===== src/rtl/qcldpc_enc_scheduler.sv =====
// Column scheduler for a QC-LDPC encoder: issues information columns to the
// shifter bank and times parity-accumulator enables through a fixed delay line.
module qcldpc_enc_scheduler #(
  parameter int NUM_Z           = 3,
  parameter int NUM_INFO_BLKS   = 20,
  parameter int NUM_PARITY_BLKS = 4,
  parameter int PIPE_LAT        = 7,
  localparam int ADDRW = $clog2(NUM_Z * NUM_INFO_BLKS * NUM_PARITY_BLKS),
  localparam int CW    = (NUM_INFO_BLKS > 1) ? $clog2(NUM_INFO_BLKS) : 1
) (
  input  logic             CLK,
  input  logic             rst_n,
  input  logic             start,
  input  logic [NUM_Z-1:0] req_z,
  input  logic             in_valid,
  output logic             in_ready,
  output logic [ADDRW-1:0] rom_addr,
  output logic             shft_valid,
  output logic             acc_en,
  output logic             acc_clr,
  output logic [CW-1:0]    col_idx,
  output logic             busy,
  output logic             done,
  output logic             err_z
);

  localparam int ZW = (NUM_Z > 1) ? $clog2(NUM_Z) : 1;
  localparam logic [CW-1:0]    LAST_COL = CW'(NUM_INFO_BLKS - 1);
  localparam logic [ADDRW-1:0] Z_STRIDE = ADDRW'(NUM_INFO_BLKS * NUM_PARITY_BLKS);
  localparam logic [ADDRW-1:0] C_STRIDE = ADDRW'(NUM_PARITY_BLKS);

  typedef enum logic [1:0] {S_IDLE, S_FEED, S_DRAIN, S_DONE} state_t;

  state_t             state, state_nxt;
  logic [ZW-1:0]      z_idx, z_sel;
  logic               z_onehot;
  logic               accept;
  logic [PIPE_LAT-1:0] dly_v, dly_c, dly_l;
  logic               acc_last;

  always_comb begin
    z_onehot = $onehot(req_z);
    z_sel    = '0;
    for (int i = 0; i < NUM_Z; i++) begin
      if (req_z[i]) z_sel = ZW'(i);
    end
  end

  always_comb begin
    state_nxt  = state;
    in_ready   = (state == S_FEED);
    shft_valid = (state == S_FEED) && in_valid;
    busy       = (state != S_IDLE);
    done       = (state == S_DONE);
    accept     = (state == S_IDLE) && start && z_onehot;
    case (state)
      S_IDLE:  if (accept) state_nxt = S_FEED;
      S_FEED:  if (shft_valid && col_idx == LAST_COL) state_nxt = S_DRAIN;
      S_DRAIN: if (acc_last) state_nxt = S_DONE;
      S_DONE:  state_nxt = S_IDLE;
      default: state_nxt = S_IDLE;
    endcase
  end

  assign rom_addr = ADDRW'(z_idx) * Z_STRIDE + ADDRW'(col_idx) * C_STRIDE;
  assign acc_en   = dly_v[PIPE_LAT-1];
  assign acc_clr  = dly_c[PIPE_LAT-1];

  always_ff @(posedge CLK or negedge rst_n) begin
    if (!rst_n) begin
      state    <= S_IDLE;
      z_idx    <= '0;
      col_idx  <= '0;
      err_z    <= 1'b0;
      dly_v    <= '0;
      dly_c    <= '0;
      dly_l    <= '0;
      acc_last <= 1'b0;
    end else begin
      state <= state_nxt;
      err_z <= (state == S_IDLE) && start && !z_onehot;
      if (accept) begin
        z_idx   <= z_sel;
        col_idx <= '0;
      end else if (shft_valid && col_idx != LAST_COL) begin
        col_idx <= col_idx + 1'b1;
      end
      // the last-column tag rides with acc_en so stalls cannot skew DRAIN exit
      dly_v[0] <= shft_valid;
      dly_c[0] <= shft_valid && (col_idx == '0);
      dly_l[0] <= shft_valid && (col_idx == LAST_COL);
      for (int i = 1; i < PIPE_LAT; i++) begin
        dly_v[i] <= dly_v[i-1];
        dly_c[i] <= dly_c[i-1];
        dly_l[i] <= dly_l[i-1];
      end
      acc_last <= dly_v[PIPE_LAT-1] && dly_l[PIPE_LAT-1];
    end
  end

endmodule

===== config.mk =====
export PLATFORM = asap7
export DESIGN_NAME = qcldpc_enc_scheduler
export DESIGN_NICKNAME = d
export VERILOG_FILES = /design/src/rtl/qcldpc_enc_scheduler.sv
export SDC_FILE = /design/constraint.sdc
export NUM_CORES = 1
export LEC_CHECK = 0
export BUFFER_PORTS_ARGS = -buffer_cell BUFx2_ASAP7_75t_R
export CORE_ASPECT_RATIO = 0.7
export CORE_MARGIN = 1
export CORE_UTILIZATION = 40
export CORNER = BC
export DETAILED_ROUTE_END_ITERATION = 12
export GPL_TIMING_DRIVEN = 0
export PLACE_DENSITY = 0.72
export SYNTH_ARGS = -nofsm -noshare
export SYNTH_HDL_FRONTEND = slang
export SYNTH_SLANG_ARGS = --single-unit

===== constraint.sdc =====
# times in ps, capacitances in fF
create_clock -name CLK -period 200 [get_ports CLK]
set_clock_uncertainty 10 [all_clocks]
set_input_delay 30 -clock CLK [delete_from_list [all_inputs] [get_ports CLK]]
set_output_delay 30 -clock CLK [all_outputs]
set_load 1 [all_outputs]

===== asap7_excerpts/config.mk =====
# From asap7/config.mk (excerpt)
# The design's config.mk overrides what is set with ?=.
export DONT_USE_CELLS          = *x1p*_ASAP7* *xp*_ASAP7*
export DONT_USE_CELLS          += SDF* ICG*
export IO_PLACER_H             ?= M4
export IO_PLACER_V             ?= M5
export PLACE_DENSITY ?= 0.60
export MIN_ROUTING_LAYER       ?= M2
export MIN_CLK_ROUTING_LAYER   ?= M4
export MAX_ROUTING_LAYER       ?= M7

===== asap7_excerpts/tech.lef =====
# From asap7/lef/asap7_tech_1x_201209.lef (excerpt)
LAYER M1
  TYPE ROUTING ;
  DIRECTION VERTICAL ;
  PITCH 0.036 ;
  WIDTH 0.018 ;
END M1
LAYER M2
  TYPE ROUTING ;
  DIRECTION HORIZONTAL ;
  WIDTH 0.018 ;
  PITCH 0.045 0.036 ;
END M2
LAYER M3
  TYPE ROUTING ;
  DIRECTION VERTICAL ;
  PITCH 0.036 ;
  WIDTH 0.018 ;
END M3
LAYER M4
  TYPE ROUTING ;
  DIRECTION HORIZONTAL ;
  PITCH 0.048 ;
  WIDTH 0.024 ;
END M4
LAYER M5
  TYPE ROUTING ;
  DIRECTION VERTICAL ;
  PITCH 0.048 ;
  WIDTH 0.024 ;
END M5
LAYER M6
  TYPE ROUTING ;
  DIRECTION HORIZONTAL ;
  PITCH 0.064 ;
  WIDTH 0.032 ;
END M6
LAYER M7
  TYPE ROUTING ;
  DIRECTION VERTICAL ;
  PITCH 0.064 ;
  WIDTH 0.032 ;
  TYPE ROUTING ;
  DIRECTION VERTICAL ;
END M7
# From asap7/lef/asap7sc7p5t_28_R_1x_220121a.lef (excerpt)
SITE asap7sc7p5t
  CLASS CORE ;
  SIZE 0.054 BY 0.270 ;
END asap7sc7p5t

===== asap7_excerpts/setRC.tcl =====
# From asap7/setRC.tcl (excerpt)
# Resistance in kohm and capacitance in fF, per um of wire. Final timing uses extracted values instead.
set_layer_rc -layer M2 -resistance 4.62311E-02 -capacitance 1.84542E-01
set_layer_rc -layer M3 -resistance 3.63251E-02 -capacitance 1.53955E-01
set_layer_rc -layer M4 -resistance 2.03083E-02 -capacitance 1.89434E-01
set_layer_rc -layer M5 -resistance 1.93005E-02 -capacitance 1.71593E-01
set_layer_rc -layer M6 -resistance 1.18619E-02 -capacitance 1.76146E-01
set_layer_rc -layer M7 -resistance 1.25311E-02 -capacitance 1.47030E-01
set_wire_rc -signal -resistance 3.23151E-02 -capacitance 1.73323E-01
set_wire_rc -clock -resistance 5.13971E-02 -capacitance 1.44549E-01

===== asap7_excerpts/cells.lib =====
/* Parts of the Liberty data used for synthesis and timing (excerpt, values as in the source). It
   holds, for a selection of cell families, the type with the most instances after synthesis. It
   also covers part of the worst setup path after synthesis. Some of that path's arcs have their
   delay table, with only the index points near the path's slews and loads. Where several tables fit
   an arc's edges, the slowest sets its delay; tables that set no delay on this path are left out.
   The other tables are samples, cut to their first index points. Units and nominal conditions, the
   same in each file, are given once. Other cells, attributes and tables are omitted. */
/* asap7/lib/NLDM/asap7sc7p5t_AO_RVT_FF_nldm_211120.lib.gz */
library (asap7sc7p5t_AO_RVT_FF_nldm_211120) {
  delay_model : table_lookup;
  capacitive_load_unit (1,ff);
  leakage_power_unit : "1pW";
  time_unit : "1ps";
  voltage_unit : "1V";
  nom_temperature : 0;
  nom_voltage : 0.77;
  operating_conditions (PVT_0P77V_0C) {
    process : 1;
    temperature : 0;
    voltage : 0.77;
  }
  cell (AO21x1_ASAP7_75t_R) {
    area : 0.08748;
    leakage_power () {
      value : 82.0151;
    }
    pin (Y) {
      direction : output;
      function : "(A1 * A2) + (B)";
    }
    pin (A1) {
      direction : input;
      capacitance : 0.620008;
    }
    pin (A2) {
      direction : input;
      capacitance : 0.634173;
    }
    pin (B) {
      direction : input;
      capacitance : 0.634463;
    }
  }
}
/* asap7/lib/NLDM/asap7sc7p5t_INVBUF_RVT_FF_nldm_220122.lib.gz */
library (asap7sc7p5t_INVBUF_RVT_FF_nldm_211120) {
  lu_table_template (delay_template_7x7_x1) {
    variable_1 : input_net_transition;
    variable_2 : total_output_net_capacitance;
  }
  cell (INVx1_ASAP7_75t_R) {
    area : 0.04374;
    leakage_power () {
      value : 32.6162;
    }
    pin (Y) {
      direction : output;
      function : "!A";
      timing () {
        related_pin : "A";
        timing_sense : negative_unate;
        timing_type : combinational;
        cell_rise (delay_template_7x7_x1) {
          index_1 ("10, 20, 40");
          index_2 ("1.44, 2.88, 5.76");
          values ( \
            "8.77241, 12.5882, 20.1878", \
            "11.5546, 16.0743, 23.6779", \
            "15.3862, 21.4407, 30.6086" \
          );
        }
      }
    }
    pin (A) {
      direction : input;
      capacitance : 0.683716;
    }
  }
}
/* asap7/lib/NLDM/asap7sc7p5t_SIMPLE_RVT_FF_nldm_211120.lib.gz */
library (asap7sc7p5t_SIMPLE_RVT_FF_nldm_250407) {
  lu_table_template (delay_template_7x7) {
    variable_1 : input_net_transition;
    variable_2 : total_output_net_capacitance;
  }
  cell (AND2x2_ASAP7_75t_R) {
    area : 0.08748;
    cell_leakage_power : 91.3895;
    leakage_power () {
      value : 91.3895;
    }
    pin (Y) {
      direction : output;
      function : "(A * B)";
    }
    pin (A) {
      direction : input;
      capacitance : 0.565527;
    }
    pin (B) {
      direction : input;
      capacitance : 0.577011;
    }
  }
  cell (FAx1_ASAP7_75t_R) {
    area : 0.20412;
    pin (CON) {
      direction : output;
      function : "(!A * !B) + (!A * !CI) + (!B * !CI)";
      timing () {
        related_pin : "A";
        timing_sense : negative_unate;
        timing_type : combinational;
        when : "(!B * CI)";
        cell_fall (delay_template_7x7) {
          index_1 ("20, 40, 80");
          index_2 ("1.44, 2.88");
          values ( \
            "17.4043, 23.3177", \
            "20.5431, 27.0434", \
            "25.0048, 32.6845" \
          );
        }
      }
      timing () {
        related_pin : "CI";
        timing_sense : negative_unate;
        timing_type : combinational;
        when : "(!A * B)";
        cell_rise (delay_template_7x7) {
          index_1 ("10, 20, 40, 80");
          index_2 ("0.72, 1.44");
          values ( \
            "14.9002, 18.8075", \
            "17.9819, 21.8717", \
            "23.0376, 27.7676", \
            "29.8491, 36.0523" \
          );
        }
      }
    }
    pin (SN) {
      direction : output;
      function : "(A * B * !CI) + (A * !B * CI) + (!A * B * CI) + (!A * !B * !CI)";
    }
    pin (A) {
      direction : input;
      capacitance : 2.04328;
    }
    pin (B) {
      direction : input;
      capacitance : 2.24198;
    }
    pin (CI) {
      direction : input;
      capacitance : 1.65129;
    }
  }
  cell (XNOR2x2_ASAP7_75t_R) {
    area : 0.16038;
    pin (Y) {
      direction : output;
      function : "(A * B) + (!A * !B)";
      timing () {
        related_pin : "B";
        timing_sense : negative_unate;
        timing_type : combinational;
        when : "!A";
        cell_fall (delay_template_7x7) {
          index_1 ("20, 40");
          index_2 ("1.44, 2.88");
          values ( \
            "27.6704, 30.2613", \
            "30.3133, 32.8804" \
          );
        }
      }
    }
    pin (A) {
      direction : input;
      capacitance : 1.08224;
    }
    pin (B) {
      direction : input;
      capacitance : 1.01434;
    }
  }
}
/* asap7/lib/NLDM/asap7sc7p5t_SEQ_RVT_FF_nldm_220123.lib */
library (asap7sc7p5t_SEQ_RVT_FF_nldm_220123) {
  lu_table_template (delay_template_7x7) {
    variable_1 : input_net_transition;
    variable_2 : total_output_net_capacitance;
  }
  power_lut_template (passive_power_template_7x1) {
    variable_1 : input_transition_time;
  }
  cell (DFFASRHQNx1_ASAP7_75t_R) {
    area : 0.37908;
    leakage_power () {
      value : 190.671;
    }
    pin (QN) {
      direction : output;
      function : "IQN";
      timing () {
        related_pin : "CLK";
        timing_sense : non_unate;
        timing_type : rising_edge;
        cell_fall (delay_template_7x7) {
          index_1 ("5, 10");
          index_2 ("2.88, 5.76, 11.52");
          values ( \
            "46.7566, 56.3899, 71.9257", \
            "48.2945, 57.9249, 73.4601" \
          );
        }
      }
    }
    pin (CLK) {
      direction : input;
      capacitance : 0.503152;
      internal_power () {
        when : "(!D * !RESETN * !SETN * !QN)";
        rise_power (passive_power_template_7x1) {
          index_1 ("5, 10, 20");
          values ( \
            "0.3345, 0.32966, 0.324972" \
          );
        }
      }
    }
    pin (D) {
      direction : input;
      capacitance : 0.623429;
    }
    pin (RESETN) {
      direction : input;
      capacitance : 0.802909;
    }
    pin (SETN) {
      direction : input;
      capacitance : 1.16446;
    }
    ff (IQN,IQNN) {
      clear : "!SETN";
      clocked_on : "CLK";
      next_state : "!D";
      preset : "!RESETN";
    }
  }
}

# After elaboration in Yosys (flattened, before gate mapping)
# Index checks and enable logic that the tools add are counted.
# word_totals
inputBits	7
ff_bits	32
elab_cells	44
out_inout_bits	20
# classes
n_reduce_logical	14
mul	1
n_eq_ne	9
muxes	8
addsub	4
# op_table
cell	n
5-bit 2-to-1 mux	2
8-bit by 7-bit adder with 8-bit output	1
1-bit logical AND	8
2-bit 2-to-1 mux	4
2-bit one-hot mux with 4 select lines	1
5-bit by 1-bit adder with 5-bit output, second input constant	1
5-bit equality test, second input constant	1
5-bit zero test	1
5-bit != test, second input constant	1
2-bit by 1-bit equality test with 1-bit output, second input constant	2
2-bit equality test, second input constant	2
2-bit by 3-bit multiplier with 4-bit output, second input constant	1
2-bit != test, second input constant	2
2-bit nonzero test	2
3-bit AND reduction	1
1-bit by 1-bit adder with 2-bit output	1
2-bit by 1-bit adder with 2-bit output	1
2-bit zero test	1
2-bit by 1-bit != test with 1-bit output, second input constant	1
1-bit zero test	1
1-bit 2-to-1 mux	1

# Logic depth before layout (Yosys ltp)
# depth
word_depth	6
mapped_depth	6
mapped_depth_nobuf	5

# Least setup slack after synthesis
# No wires, ideal clock.
# synth_path
path_kind	flip-flop to output port
startpoint	register col_idx[3]
endpoint	output rom_addr[7]
arrival_time_ps	143.1
required_ps	160.0
path_slack_ps	16.9
stages_incl_launch_ff	5
path_cell_list	DFFASRHQNx1 > INVx1 > FAx1 > FAx1 > XNOR2x2
# synth_between
elab_chain_cells	1
# synth_lines
element	line_no	source
start: declaration	21	output logic [CW-1:0] col_idx,
start signal: assignment	86	col_idx <= col_idx + 1'b1;
8-bit by 7-bit adder with 8-bit output	65	assign rom_addr = ADDRW'(z_idx) * Z_STRIDE + ADDRW'(col_idx) * C_STRIDE;
end: declaration	17	output logic [ADDRW-1:0] rom_addr,
# No other way between the ends.

# Worst setup path in the final report
# layout_path
startpoint	register z_idx[0]
endpoint	output rom_addr[7]
# layout_between
elab_chain_cells	2
# layout_lines
element	line_no	source
start: declaration	35	logic [ZW-1:0] z_idx, z_sel;
start signal: assignment	83	z_idx <= z_sel;
2-bit by 3-bit multiplier with 4-bit output	65	
8-bit by 7-bit adder with 8-bit output	65	
# No other way between the ends.

# Cells and area after synthesis, for the excerpt's cell types
# synth_cell_usage
lib_cell	n	area_um2
INVx1	33	1.443
DFFASRHQNx1	32	12.131
AND2x2	4	0.350
AO21x1	4	0.350
FAx1	2	0.408
XNOR2x2	2	0.321
types not in the excerpt (27)	40	4.141
total	117	19.144

# Worst setup path after synthesis, arc by arc
# No wires, ideal clock.
# synth_launch
path_kind	flip-flop to output port
launch_clk_at_ps	0.0
# synth_arcs
lib_cell	arc	edges	input_slew_ps	load_fF	cell_delay_ps	out_arrival_ps
DFFASRHQNx1	CLK -> QN	rise -> fall	0.0	3.67	47.9	47.9
INVx1	A -> Y	fall -> rise	30.6	4.68	24.2	72.0
FAx1	A -> CON	rise -> fall	33.6	1.65	20.5	92.5
FAx1	CI -> CON	fall -> rise	28.7	1.01	21.9	114.4
XNOR2x2	B -> Y	rise -> fall	33.5	1.00	28.7	143.1
# synth_capture
arrival_time_ps	143.1
required_ps	160.0
path_slack_ps	16.9

==> impl_metrics.yaml <==
run_status:
  status: "complete, but fails checks"
  violations: "negative setup slack"
die:
  io_pins: 27
  num_rows: 21
  die_h_um: 7.79
  core_um2: 46.5
  initial_utilization_pct: 41.1
  dieArea_um2: 80.0
  die_w_um: 10.3
sta:
  rsz0062_at_grt: "yes"
  slew_headroom_pct: 68.2
  slew_violations: 0
  max_freq_ghz: 4.37
  period_share_pct: 114
  max_slew.worst_pin.slew_ps: 102
  min_period_ps: 229
  tns_ps: -54.0
  setup_violations: 3
  hold_viol: 0
  fin_ws_ps: -28.8
yosys:
  synth_top_area_share_pct: 63.4
  synth_top_area_cell: "DFFASRHQNx1"
  synth_xor_area_share_pct: 3.43
  synth_comb_area_leader: "simple AND/OR/NAND/NOR gates"
  synth_area_um2: 19.1
  synth_ff_type: "DFFASRHQNx1"
  syn_inst: 117
  yosys.area_share.adder_pct: 2.13
  synth_cell_types: 33
  synthTopCellsByArea: "DFFASRHQNx1 63%, INVx1 7.5%, FAx1 2.1%"
  yosysWarningCount: 1
  synth-seq-cells: 32
  avgSynthCellArea_um2: 0.164
  synth_compound_area_share_pct: 6.78
  synth-simple-area-share_pct: 12.6
  asyncSetResetFlopFracSynth_pct: 100
  yosysSeqAreaShare_pct: 63.4
clocking:
  cts.sinks: 32
  cts_tree: "done"
  cts-root-buf: "BUFx2"
  cts_buffers: 5
  clock_path_buffers: 2
  clk_latency_ps: 37
  h-tree-depth: 2
  cts.reportedPaths.clkPinSlew_ps: 23
layout:
  final_nets: 199
  n_antenna_cell: 0
  syn_to_final_growth_pct: 31.6
  stdcell_count: 233
  final_util_pct: 54.1
  drive_gt1_share_pct: 34.6
placement:
  port_buffers: 24
  place.gp.congestion: 0.497
  placed_cells: 215
  dpl.hpwl_um: 208
detailed_routing:
  vias: 1184
  route.m4.wl_um: 35
  wl_m2_um: 111
  wl_m3_um: 130
  drtIter0Drc: 27
  ant_nets: 0
  drtPass1Iterations: 3
  route.detailed.drc: 0
  post_drt_wl_per_cell_um: 1.25
  via_per_inst: 5.08
  topRoutingLayerUsed: "M5"
  totalWireLength_um: 291
setup_path:
  cp.required_ps: 160
  path_buf_inv: 1
  worstSetupStartpointType: "register"
  slowest_delay_ps: 55
  worst_path_dominant_cell_family: "flip-flops"
  cp-end-kind: "output port"
  crit_fanout: 2
  slowest_stage: "DFFASRHQNx1"
  arrival_ps: 189
  r2r_slack_ps: 12
  worstSetupPathType: "register to output port"
  crit_chain: "NOR2x2 -> FAx1 -> FAx1 -> XNOR2x2 -> BUFx3"
  crit_top_cell: "FAx1"
power_and_ir_drop:
  seqPwrFrac_pct: 36.2
  power_uw: 838
  p_comb_share_pct: 44.3
  switching_share_pct: 34.2
  clock_power_share_pct: 19.4
  power_leakage_uw: 0.0106
  power.switching_uw: 287
  vdd_drop_max_mv: 6.59
  power_density_nw_per_um2: 33300
  power.internal_uw: 551
global_routing:
  grt_pass1_vias: 1125
  grt_pass1_wl_um: 479
  track_usage_pct: 4.87
  grt-ovfl-total: 0
  grt_max_degree: 33
run:
  max-cap-violations: 0
hold_path:
  min_path_type: "input port to register"
[registers in the layout, summed over array words and instances (netlist names)]
signal and count:
dly_c 7, z_idx 2, err_z 1, dly_l 7
dly_v 7, state 2, col_idx 5, acc_last 1
[logic make-up (layout without fill, tap and decap cells)]
logic type                 count (synthesis)  in the layout
AOI/OAI and AO/OA                         11             11
xor gates and xnor gates                   4              4
adders and majority gates                  2              2
buffers and inverters                     41             83
DFF                                       32             32
other                                      2             34
and+or+nand+nor                           25             25
[stage by stage]
stage               cell area [µm²]  worst slack (ps)  hold WS (ps)
global placement               23.5              1.42          20.9
global route                   25.2             -34.7          3.39
detailed placement             23.5             -1.61          21.3
floorplan                      20.5              16.9          3.10
CTS                            25.3             -35.1          3.50
finish                         25.2             -28.8          4.57
[metal layers]
metal  vias to the layer above  GRT usage (%)
M7                           -              0
M6                           0              0
M5                           0           2.70
M4                          18           2.62
M3                          73           8.65
M2                         645           10.3
M1                         448              -
[worst reg2reg max path, stage by stage (launching register included)]
cell and delay [ps]:
DFFASRHQNx1 52, BUFx3 23, OR3x1 21, OR4x2 39, OAI21x1 11, AND3x2 21
[power groups by stage]
stage                     Clock, µW  Sequential, µW  Combinational, µW
final                           163             304                372
after global routing            173             307                389
after CTS                       166             300                378
after detailed placement          0             312                332
after global placement            0             313                329
after floorplan                   0             307                228
[area by class of cell]
class                      instances  area, µm²
tap                               42       1.22
multi-input combinational         42       4.83
fill                             244       21.3
tie                               34       1.49
clock inverter                     1     0.0729
clock buffer                       7      0.714
timing repair buffer              36       2.77
buffer                             5      0.437
inverter                          34       1.53
sequential                        32       12.1
[final timing paths]
kind	start	to	depth (start not counted)
max in group asynchronous	rst_n	dly_c[1]	2
min in group asynchronous	rst_n	acc_last	2
worst max-delay path	z_idx[0]	rom_addr[7]	5
worst min register to register	dly_l[3]	dly_l[4]	1
worst max register to register	col_idx[2]	col_idx[4]	5
worst min-delay path	start	err_z	3
[synth_stat cells (2+ instances only)]
master and instances:
INVx1 33, DFFASRHQNx1 32, AND2x2 4, BUFx2 4, NAND2x1 3, NOR2x1 4
AO21x1 4, AND3x1 2, XNOR2x2 2, OAI21x1 2, FAx1 2, OR3x1 4
[what timing repair did]
item,in CTS,in global routing
setup endpoints to repair,4,4
gates resized for setup,5,1
setup buffers,6,3
pin swaps,4,4
hold endpoints to repair,29,0
hold buffers,4,0
[placed cells by master (no fill, tap or decap), types with 2 or more instances in the layout]
master / count
AND2x2: 4
AND3x1: 2
AO21x1: 4
BUFx2: 35
BUFx3: 10
BUFx8: 2
DFFASRHQNx1: 32
FAx1: 2
INVx1: 32
INVx3: 2
NAND2x1: 3
NOR2x1: 3
OAI21x1: 2
OR3x1: 4
TIEHIx1: 32
TIELOx1: 2
XNOR2x2: 2
Note: power is estimated with default switching activity, not from simulation.
